**src/rtl/word_cache.sv**
```systemverilog
// word_cache: direct-mapped, write-through, no-write-allocate cache of one-word lines
// between the core memory port and physical memory; rev 1.0
`default_nettype none

module word_cache #(
  parameter int IDX_BITS = 4
) (
  input  logic        clk,
  input  logic        rst,
  input  logic        mem_read,
  input  logic        mem_write,
  input  logic [3:0]  mem_byte_enable,
  input  logic [31:0] mem_address,
  input  logic [31:0] mem_wdata,
  output logic        mem_resp,
  output logic [31:0] mem_rdata,
  output logic        pmem_read,
  output logic        pmem_write,
  output logic [3:0]  pmem_byte_enable,
  output logic [31:0] pmem_address,
  output logic [31:0] pmem_wdata,
  input  logic        pmem_resp,
  input  logic [31:0] pmem_rdata
);

  localparam int LINES = 1 << IDX_BITS;
  localparam int TAG_W = 30 - IDX_BITS;

  typedef enum logic [1:0] {
    S_IDLE  = 2'd0,
    S_FILL  = 2'd1,
    S_WRITE = 2'd2,
    S_RESP  = 2'd3
  } state_t;

  state_t r_state;
  state_t w_next;

  logic [LINES-1:0] r_valid;
  logic [TAG_W-1:0] r_tag  [LINES];
  logic [31:0]      r_data [LINES];

  logic [29:0] r_addr;
  logic [31:0] r_wdata;
  logic [31:0] r_rdata;
  logic [3:0]  r_be;

  logic [IDX_BITS-1:0] w_idx;
  logic [TAG_W-1:0]    w_tag;
  logic [IDX_BITS-1:0] w_fill_idx;
  logic [TAG_W-1:0]    w_fill_tag;
  logic                w_hit;
  logic                w_unused;

  assign w_idx      = mem_address[IDX_BITS+1:2];
  assign w_tag      = mem_address[31:IDX_BITS+2];
  assign w_fill_idx = r_addr[IDX_BITS-1:0];
  assign w_fill_tag = r_addr[29:IDX_BITS];
  assign w_hit      = r_valid[w_idx] && (r_tag[w_idx] == w_tag);
  assign w_unused   = ^mem_address[1:0];

  // pmem and core outputs come only from state and latched registers
  assign pmem_read        = (r_state == S_FILL);
  assign pmem_write       = (r_state == S_WRITE);
  assign pmem_address     = {r_addr, 2'b00};
  assign pmem_wdata       = r_wdata;
  assign pmem_byte_enable = r_be;
  assign mem_resp         = (r_state == S_RESP);
  assign mem_rdata        = r_rdata;

  always_ff @(posedge clk or posedge rst) begin
    if (rst) begin
      r_state <= S_IDLE;
    end else begin
      r_state <= w_next;
    end
  end

  always_comb begin
    w_next = r_state;
    case (r_state)
      S_IDLE: begin
        if (mem_write) begin
          w_next = S_WRITE;
        end else if (mem_read) begin
          w_next = w_hit ? S_RESP : S_FILL;
        end
      end
      S_FILL:  if (pmem_resp) w_next = S_RESP;
      S_WRITE: if (pmem_resp) w_next = S_RESP;
      S_RESP:  w_next = S_IDLE;
      default: w_next = S_IDLE;
    endcase
  end

  always_ff @(posedge clk or posedge rst) begin
    if (rst) begin
      r_valid <= '0;
      r_addr  <= '0;
      r_wdata <= '0;
      r_be    <= '0;
      r_rdata <= '0;
    end else begin
      case (r_state)
        S_IDLE: begin
          if (mem_write) begin
            r_addr  <= mem_address[31:2];
            r_wdata <= mem_wdata;
            r_be    <= mem_byte_enable;
          end else if (mem_read) begin
            if (w_hit) begin
              r_rdata <= r_data[w_idx];
            end else begin
              r_addr <= mem_address[31:2];
            end
          end
        end
        S_FILL: begin
          if (pmem_resp) begin
            r_rdata             <= pmem_rdata;
            r_valid[w_fill_idx] <= 1'b1;
          end
        end
        default: ;
      endcase
    end
  end

  // Array updates depend on r_state, which reset forces to IDLE with all lines invalid
  always_ff @(posedge clk) begin
    if ((r_state == S_IDLE) && mem_write && w_hit) begin
      for (int b = 0; b < 4; b++) begin
        if (mem_byte_enable[b]) begin
          r_data[w_idx][8*b +: 8] <= mem_wdata[8*b +: 8];
        end
      end
    end
    if ((r_state == S_FILL) && pmem_resp) begin
      r_data[w_fill_idx] <= pmem_rdata;
      r_tag[w_fill_idx]  <= w_fill_tag;
    end
  end

endmodule

`default_nettype wire

```
**config.mk**
```make
export PLATFORM = ihp-sg13g2
export DESIGN_NAME = word_cache
export DESIGN_NICKNAME = d
export VERILOG_FILES = /design/src/rtl/word_cache.sv
export SDC_FILE = /design/constraint.sdc
export NUM_CORES = 1
export LEC_CHECK = 0
export BUFFER_PORTS_ARGS = -buffer_cell sg13g2_buf_4
export CAP_MARGIN = 40
export CORE_ASPECT_RATIO = 0.9
export CORE_MARGIN = 30
export CORE_UTILIZATION = 50
export CTS_CLUSTER_SIZE = 7
export DETAILED_ROUTE_END_ITERATION = 12
export GPL_ROUTABILITY_DRIVEN = 0
export MAX_ROUTING_LAYER = Metal4
export PLACE_DENSITY = 0.76
export SYNTH_ARGS = -nofsm -noshare
export SYNTH_HDL_FRONTEND = slang
export SYNTH_SLANG_ARGS = --single-unit
```
**constraint.sdc**
```tcl
create_clock -name clk -period 2.8 [get_ports clk]
set_input_delay 0.14 -clock clk [delete_from_list [all_inputs] [get_ports clk]]
set_output_delay 0.14 -clock clk [all_outputs]
set_load 0.02 [all_outputs]
```
==> results.toml, run 1 <==
[pwr]
power_density_mw_per_mm2 = 488
finalPower_w = 0.0562
ir_drop_uv = 21000
power.leakage_nw = 5390

[finish]
fin_cells = 5122
fillers = 8274
layout_common_cells = "mux2_1, dfrbpq_1, tiehi"
seq_area_mm2 = 0.0511
final_layout_size_suffix_gt1_share_pct = 11.8
area_growth_pct = 23.5
layout_commonest_cell = "mux2_1"
multi_input_area_mm2 = 0.0372
num-nets-final = 5216
post-route-util_pct = 62.0

[critical_path]
crit_type = "flop to flop"
end_kind = "flop"
critical_path_buf_inv_count = 2
timing.rr.end = "r_data[6][26]"
path_cells = "nand2b_1 -> inv_1 -> nand4_1 -> o21ai_1 -> nand2_1 -> nor2_1 -> nand4_1 -> o21ai_1 -> buf_8 -> mux2_1"
start_kind = "flop"
r2r-start = "r_state[0]"
crit_arrival_ps = 2870
max_stage_delay_ps = 350
cp_top_family = "simple AND/OR/NAND/NOR gates"
crit_slowest_cell = "nand2b_1"
cp_max_fo = 8
required_ps = 3090
worstRegToRegCells = 10
worst-r2r-setup-slack_ps = 220

[routing]
routed-wl-metal4_um = 6070
drt-total-wl_um = 188000
metal2Wirelength_um = 98200
routedWlPerCell_um = 36.7
drtAntennaViolNets = 0
vias = 32300
highest_layer = "Metal4"
drt_iter0_markers = 1620
route.detailed.drc = 0
dr.pass1.iters = 5
via_per_inst = 6.31
dr_wl_metal3_um = 84000

[clocking]
tritoncts = "done"
clkSinkCount = 1044
clkSlewWorstSetupHoldPaths_ps = 30
cts_buffer_depth = 4
clock_latency_ps = 420
htreeDepth = 5
ctsRootBufferMaster = "buf_16"
cts_resized = 0
cts_buffers = 199

[timing]
timing_hold_violations_final = 0
rsz0062_at_grt = "false"
period_needed_ps = 2580
post-route-period-util_pct = 92.2
finalMaxSlewViolations = 0
fin_worst_skew_ps = 13.9
final.setup.worst_slack_ps = 218
setup_violations = 0
drv_fanout = 1
tightest_slew_ps = 629
slew_headroom_pct = 74.9
max_freq_mhz = 387
fin_setup_tns_ps = 0

[place]
io_buffers = 203
dp_slack_ps = -42.0
dp.cells = 4818
hpwlAfterDp_um = 138000

[synthesis]
synthDistinctLibCells = 35
avgSynthCellArea_um2 = 26.0
yosysWarningCount = 1
ys_seq_area_share_pct = 54.9
synth_flop_cell = "dfrbpq_1"
synthCells = 3579
syn_area_mm2 = 0.0932
ys_ff_latch = 1044

[job]
max_cap_viol_count = 0

[global_route]
grt_overflow_total = 0
grt_first_pass_wirelength_um = 280000
grt_antenna_before_repair = 1
grt_max_degree = 17
grt_pass1_vias = 35200
track_usage_pct = 13.6

[status]
failed_checks = "fanout limit"
status = "finished, violations left"

[floorplan]
chipHeight_um = 470
taps = 0
rows = 108
initial_utilization_pct = 50.2
fp.coreArea_mm2 = 0.186
die_w_um = 515
ios = 208
fp.dieArea_mm2 = 0.242

[worst_hold_path]
hold_depth = 4
hp-class = "input pin to flop"
holdPathEnd = "r_addr[7]"
hp-start = "mem_address[9]"
-- through the flow --
step                area [µm²]  hold WS [ps]
finish                  115000          90.8
global route            115000          21.4
CTS                     115000          16.7
detailed placement      104000           275
global placement        104000           272
floorplan                99900           263
-- routing by layer --
metal | GRT usage (%) | up-vias
Metal1 | - | 16400
Metal5 | - | -
Metal3 | 16.1 | 705
Metal4 | 0.558 | 0
Metal2 | 23.7 | 15200
-- worst max-delay path by stage --
stage | from | endpoint | cells past startpoint
global placement | mem_address[4] | r_data[4][27] | 15
finish | r_state[0] | r_data[6][26] | 10
global route | r_state[0] | r_data[6][26] | 10
CTS | r_state[0] | r_data[6][26] | 10
detailed placement | mem_address[4] | r_data[3][15] | 16
floorplan | rst | mem_rdata[0] | 1
-- logic make-up (layout without fill, tap and decap cells) --
group	after synthesis	after routing	share of synthesized area [%]
other	2	931	0.0156
buffers and inverters	468	1082	5.16
DFF	1044	1044	54.9
AOI/OAI and AO/OA	150	150	1.66
muxes	1404	1404	32.9
and+or+nand+nor	487	487	5.04
xor gates and xnor gates	24	24	0.374
-- state kept, by name (all words and copies together) (netlist names) --
signal,flops
mem_rdata,32
pmem_byte_enable,4
pmem_wdata,32
r_addr,30
r_data,512
r_state,2
r_tag,416
r_valid,16
-- power by group --
| group | internal [W] | switching [W] |
|---|---|---|
| clock network | 0.0109 | 0.00488 |
| registers | 0.0280 | 0.00212 |
| logic | 0.00607 | 0.00424 |
-- Yosys cell counts (24+ instances only) --
cell	number	area (µm²)
buf_4	78	1130
nand2b_1	24	218
nand2_1	50	363
mux4_1	258	9830
buf_1	251	1820
nor3_1	24	218
mux2_1	1146	20800
nand3_1	79	717
nand4_1	63	686
buf_2	83	753
dfrbpq_1	1044	51100
and3_1	56	711
and4_1	24	348
buf_8	37	873
o21ai_1	92	835
nor2_1	87	631
a221oi_1	31	450
nor2b_1	35	318
-- worst reg2reg max path, stage by stage, from the launching register on --
cell	delay (ps)
dfrbpq_1	250
nand2b_1	350
inv_1	330
nand4_1	210
o21ai_1	180
nand2_1	270
nor2_1	170
nand4_1	170
o21ai_1	200
buf_8	150
mux2_1	170
-- area by class of cell --
class	instances	area share, %
clock buffer	210	8.28
multi-input combinational	2065	32.3
timing repair buffer	855	8.97
tie	930	5.87
inverter	16	0.0773
antenna	1	0.00473
clock inverter	1	0.00473
sequential	1044	44.5
-- repair_timing --
action	4_1_cts	5_1_grt
setup buffers	0	0
hold buffers	92	0
endpoints found under the hold margin	103	0
Note: power is estimated with default switching activity, not from simulation.
==> inputs of run 2 (changes only) <==
- CORE_ASPECT_RATIO: 0.9 -> 0.5
==> run 2 against run 1 <==
Compared with the run above:
- the flow still finishes with violations (fanout limit)
- non-clock buffer count up 22
- routed wire length increased by 2.7%
- maximum frequency increased by 6.2%
- clock power about the same
- clock skew grew 8.8 ps
- critical endpoint is now r_data[9][27]
==> results.toml, run 2 (synthesis results as in run 1) <==
[pwr]
p_int_w = 0.0450
seq_power_share_pct = 53.4
p_comb_share_pct = 18.4
swShare_pct = 20.3
clock_power_share_pct = 28.1
ir_drop_uv = 14800
finalPower_w = 0.0564
power.leakage_nw = 5320
power_density_mw_per_mm2 = 489
p_sw_w = 0.0114

[finish]
final_layout_size_suffix_gt1_share_pct = 11.7
largest_reg_flops = 512
post-route-util_pct = 62.5
layout_commonest_cell = "mux2_1"
largestRegisters = "r_data x512, r_tag x416"
area_growth_pct = 23.8
fillers = 8119
final_area_mm2 = 0.115
seq_area_mm2 = 0.0511
top_register = "r_data"
n_antenna_cell = 0
layout_common_cells = "mux2_1, dfrbpq_1, tiehi"
multi_input_area_mm2 = 0.0372
num-nets-final = 5238

[floorplan]
rows = 80
chipHeight_um = 365
fp.coreArea_mm2 = 0.184
initial_utilization_pct = 50.5
ios = 208
taps = 0
fp.dieArea_mm2 = 0.245
die_w_um = 671

[status]
status = "finished, violations left"
failed_checks = "fanout limit"

[clocking]
post_cts.repair.setup_buffers = 0
holdBufCountCts = 91
clkSlewWorstSetupHoldPaths_ps = 20
cts_buffers = 199
clkSinkCount = 1044
cts_buffer_depth = 4
tritoncts = "done"
cts_resized = 0
clock_latency_ps = 430
htreeDepth = 5
ctsRootBufferMaster = "buf_16"

[critical_path]
critPathLaunch = "mem_address[4]"
crit_type = "input pin to flop"
cp_max_fo = 8
start_kind = "input pin"
end_kind = "flop"
crit_arrival_ps = 2730
r2r-start = "r_tag[9][9]"
required_ps = 3100

[timing]
rsz0062_at_grt = "false"
post-route-period-util_pct = 86.8
tightest_slew_ps = 782
period_needed_ps = 2430
finalMaxSlewViolations = 0
fin_worst_skew_ps = 22.7
whs_ps = 76.2
slew_headroom_pct = 68.8
setup_violations = 0
timing_hold_violations_final = 0
final.setup.worst_slack_ps = 370
drv_fanout = 1
max_freq_mhz = 412

[routing]
via_per_inst = 6.41
route.detailed.drc = 0
routedWlPerCell_um = 37.6
vias = 33000
dr.pass1.iters = 4
drt_iter0_markers = 1773
drt-total-wl_um = 193000
drtAntennaViolNets = 0

[place]
place_area_mm2 = 0.104
hpwlAfterDp_um = 141000
dp_slack_ps = -58.6
io_buffers = 203

[global_route]
grt_pass1_vias = 35600
grt_max_degree = 17
grt_first_pass_wirelength_um = 285000
grt_overflow_total = 0
grt_antenna_before_repair = 0
track_usage_pct = 13.7

[worst_hold_path]
hp-start = "mem_address[31]"
hp-class = "input pin to flop"

[job]
max_cap_viol_count = 0
## run 2: cell types whose count changed in the layout (fill, tap and decap cells not counted), sizes merged
cell / before / now
buf: 973 / 996
antennanp: 1 / 0
dlygate4sd3: 92 / 91
## run 2: final timing paths
check                           cells past startpoint            end  slack (ps)
worst min-delay path                                4     r_addr[29]          80
worst min register to register                      1    r_valid[10]         280
worst max-delay path                               16  r_data[9][27]         370
worst max register to register                     12     r_addr[13]         400
min in group asynchronous                           2      r_addr[0]         310
max in group asynchronous                           5     r_addr[10]        1820
## run 2: stage by stage
step                      std cells  TNS, ps
after floorplan                4507        0
after global routing           5143        0
after detailed placement       4841    -1730
after global placement         4840        0
final                          5143        0
after CTS                      5143        0
## run 2: final cells by class
class / count / share of cell area (%)
clock buffer: 210 / 8.26
clock inverter: 1 / 0.00472
inverter: 16 / 0.0771
multi-input combinational: 2065 / 32.3
sequential: 1044 / 44.3
tie: 930 / 5.85
timing repair buffer: 877 / 9.20
## run 2: power groups by stage
stage / sequential, W / combinational, W / clock (W)
CTS: 0.0301 / 0.0104 / 0.0159
global placement: 0.0300 / 0.00992 / 0
finish: 0.0301 / 0.0104 / 0.0159
global route: 0.0305 / 0.0111 / 0.0165
floorplan: 0.0297 / 0.00718 / 0
detailed placement: 0.0303 / 0.0102 / 0
## run 2: critical path: stages
cell      delay, ps
buf_4           120
buf_4           150
buf_2           160
mux4_1          260
mux2_1          150
xor2_1          140
a221oi_1        210
and4_1          270
buf_8           130
buf_2           110
buf_8            80
buf_1           140
nand4_1         160
o21ai_1         170
buf_8           140
mux2_1          170
## run 2: layer usage
metal / track usage [%] / share of wire, % / wire length, µm / up-vias
Metal1: - / - / - / 16500
Metal3: 15.9 / 44 / 85300 / 797
Metal5: - / 0 / 0 / -
Metal2: 24.2 / 53 / 103000 / 15700
Metal4: 0.221 / 2.8 / 5340 / 0
==> inputs of run 3 (changes only) <==
- BUFFER_PORTS_ARGS: -buffer_cell sg13g2_buf_4 -> -buffer_cell sg13g2_buf_2
==> run 3 against run 2 <==
Compared with the run above:
- the run still ends with fanout limit unresolved
- register-to-register slack worse by 150 ps
- die area unchanged
- design area down 1.0%
- count of clock-buffer cells in the layout unchanged
- first-iteration DRC count up 1.1%
- non-clock buffer count down 11
- cell count down 0.21%
- critical path depth down 5
- largest cell class unchanged
- largest power group unchanged
- highest routed layer unchanged
==> results.toml, run 3 (synthesis results as in run 1) <==
[status]
failed_checks = "fanout limit"
status = "finished, violations left"

[timing]
finalMaxSlewViolations = 0
final.setup.worst_slack_ps = 254
period_needed_ps = 2550
drv_fanout = 1
post-route-period-util_pct = 90.9
rsz0062_at_grt = "false"
slew_headroom_pct = 76.7
max_freq_mhz = 393
setup_violations = 0
tightest_slew_ps = 585
whs_ps = 92.7
fin_worst_skew_ps = 39.7
timing_hold_violations_final = 0

[floorplan]
rows = 80
fp.coreArea_mm2 = 0.184
fp.dieArea_mm2 = 0.245
chipHeight_um = 365
ios = 208
taps = 0
die_w_um = 671
initial_utilization_pct = 50.5

[pwr]
power_density_mw_per_mm2 = 491
power.leakage_nw = 5390
ir_drop_uv = 8140

[clocking]
ctsRootBufferMaster = "buf_16"
cts_buffer_depth = 4
clkSlewWorstSetupHoldPaths_ps = 20
htreeDepth = 5
tritoncts = "done"
clkSinkCount = 1044
clock_latency_ps = 440
cts_buffers = 199

[global_route]
grt_first_pass_wirelength_um = 285000
track_usage_pct = 13.7
grt_antenna_before_repair = 0
grt_max_degree = 17
grt_overflow_total = 0
grt_pass1_vias = 35400

[routing]
dr.pass1.iters = 5
drtAntennaViolNets = 0
drt_iter0_markers = 1792
vias = 33300
routedWlPerCell_um = 37.7
via_per_inst = 6.49
route.detailed.drc = 0
drt-total-wl_um = 194000

[critical_path]
r2r-start = "r_tag[12][11]"
timing.rr.end = "r_data[10][29]"
end_kind = "flop"
worst-r2r-setup-slack_ps = 250
crit_type = "flop to flop"
start_kind = "flop"
worstRegToRegCells = 11
required_ps = 3070
cp_max_fo = 8
crit_arrival_ps = 2820

[finish]
largest_reg_flops = 512
layout_common_cells = "mux2_1, dfrbpq_1, tiehi"
n_antenna_cell = 0
layout_commonest_cell = "mux2_1"
top_register = "r_data"
num-nets-final = 5227
largestRegisters = "r_data x512, r_tag x416"
fin_cells = 5132
area_growth_pct = 22.5
final_layout_size_suffix_gt1_share_pct = 11.8
post-route-util_pct = 61.9

[worst_hold_path]
holdPathEnd = "pmem_byte_enable[3]"
hold_depth = 4
hp-class = "input pin to flop"
hp-start = "mem_byte_enable[3]"

[place]
io_buffers = 203
dp_slack_ps = -18.4
hpwlAfterDp_um = 141000
dp.cells = 4829

[job]
max_cap_viol_count = 0
run 3: cell types whose count changed in the layout (fill, tap and decap cells not counted):
cell	change
buf_2	+207
buf_1	-12
buf_4	-213
buf_8	+9
buf_16	-3
dlygate4sd3_1	+1
run 3: how the worst max path moves through the flow:
stage / startpoint / to / slack, ps / cells past startpoint
6_report: r_tag[12][11] / r_data[10][29] / 250 / 11
5_1_grt: r_tag[14][11] / r_data[10][29] / 40 / 11
4_1_cts: r_tag[12][11] / r_data[10][29] / 260 / 11
3_5_place_dp: mem_address[4] / r_data[8][18] / -20 / 14
3_3_place_gp: mem_address[4] / r_data[8][17] / 5 / 13
2_1_floorplan: rst / mem_rdata[0] / 460 / 1
run 3: final cells by class:
cell class / count / area, µm²
fill: 8106 / 70300
inverter: 16 / 88.9
multi-input combinational: 2065 / 37200
clock buffer: 210 / 9530
timing repair buffer: 866 / 9410
sequential: 1044 / 51100
clock inverter: 1 / 5.44
tie: 930 / 6750
run 3: metrics by stage:
stage / total power, W / setup TNS (ps) / area, µm²
2_1_floorplan: 0.0368 / 0 / 99900
3_3_place_gp: 0.0396 / 0 / 103000
3_5_place_dp: 0.0401 / -217 / 103000
4_1_cts: 0.0561 / 0 / 114000
5_1_grt: 0.0578 / 0 / 114000
6_report: 0.0561 / 0 / 114000
run 3: repair_timing:
item | 4_1_cts | 5_1_grt
gates resized for setup | 0 | 0
hold buffers | 92 | 0
setup buffers | 0 | 0
endpoints found under the hold margin | 112 | 0
run 3: critical path, cell delays in order (launching register included):
cell and delay (ps):
dfrbpq_1 180, mux4_1 210, mux4_1 280, or2_1 140, a221oi_1 160, nand4_1 270, or4_1 380, buf_4 160
buf_1 140, o21ai_1 160, buf_8 130, mux2_1 180
run 3: metal layers:
layer | part of all wire, % | GRT usage, % | wire [µm] | vias to the layer above
Metal5 | 0 | - | 0 | -
Metal2 | 53 | 24.5 | 103000 | 15900
Metal4 | 3.5 | 0.303 | 6700 | 0
Metal1 | - | - | - | 16400
Metal3 | 43 | 15.7 | 84200 | 994
run 3: power breakdown:
group	total [W]	internal (W)	switching (W)
sequential	0.0301	0.0280	0.00212
combinational	0.0101	0.00577	0.00436
clock	0.0158	0.0109	0.00493
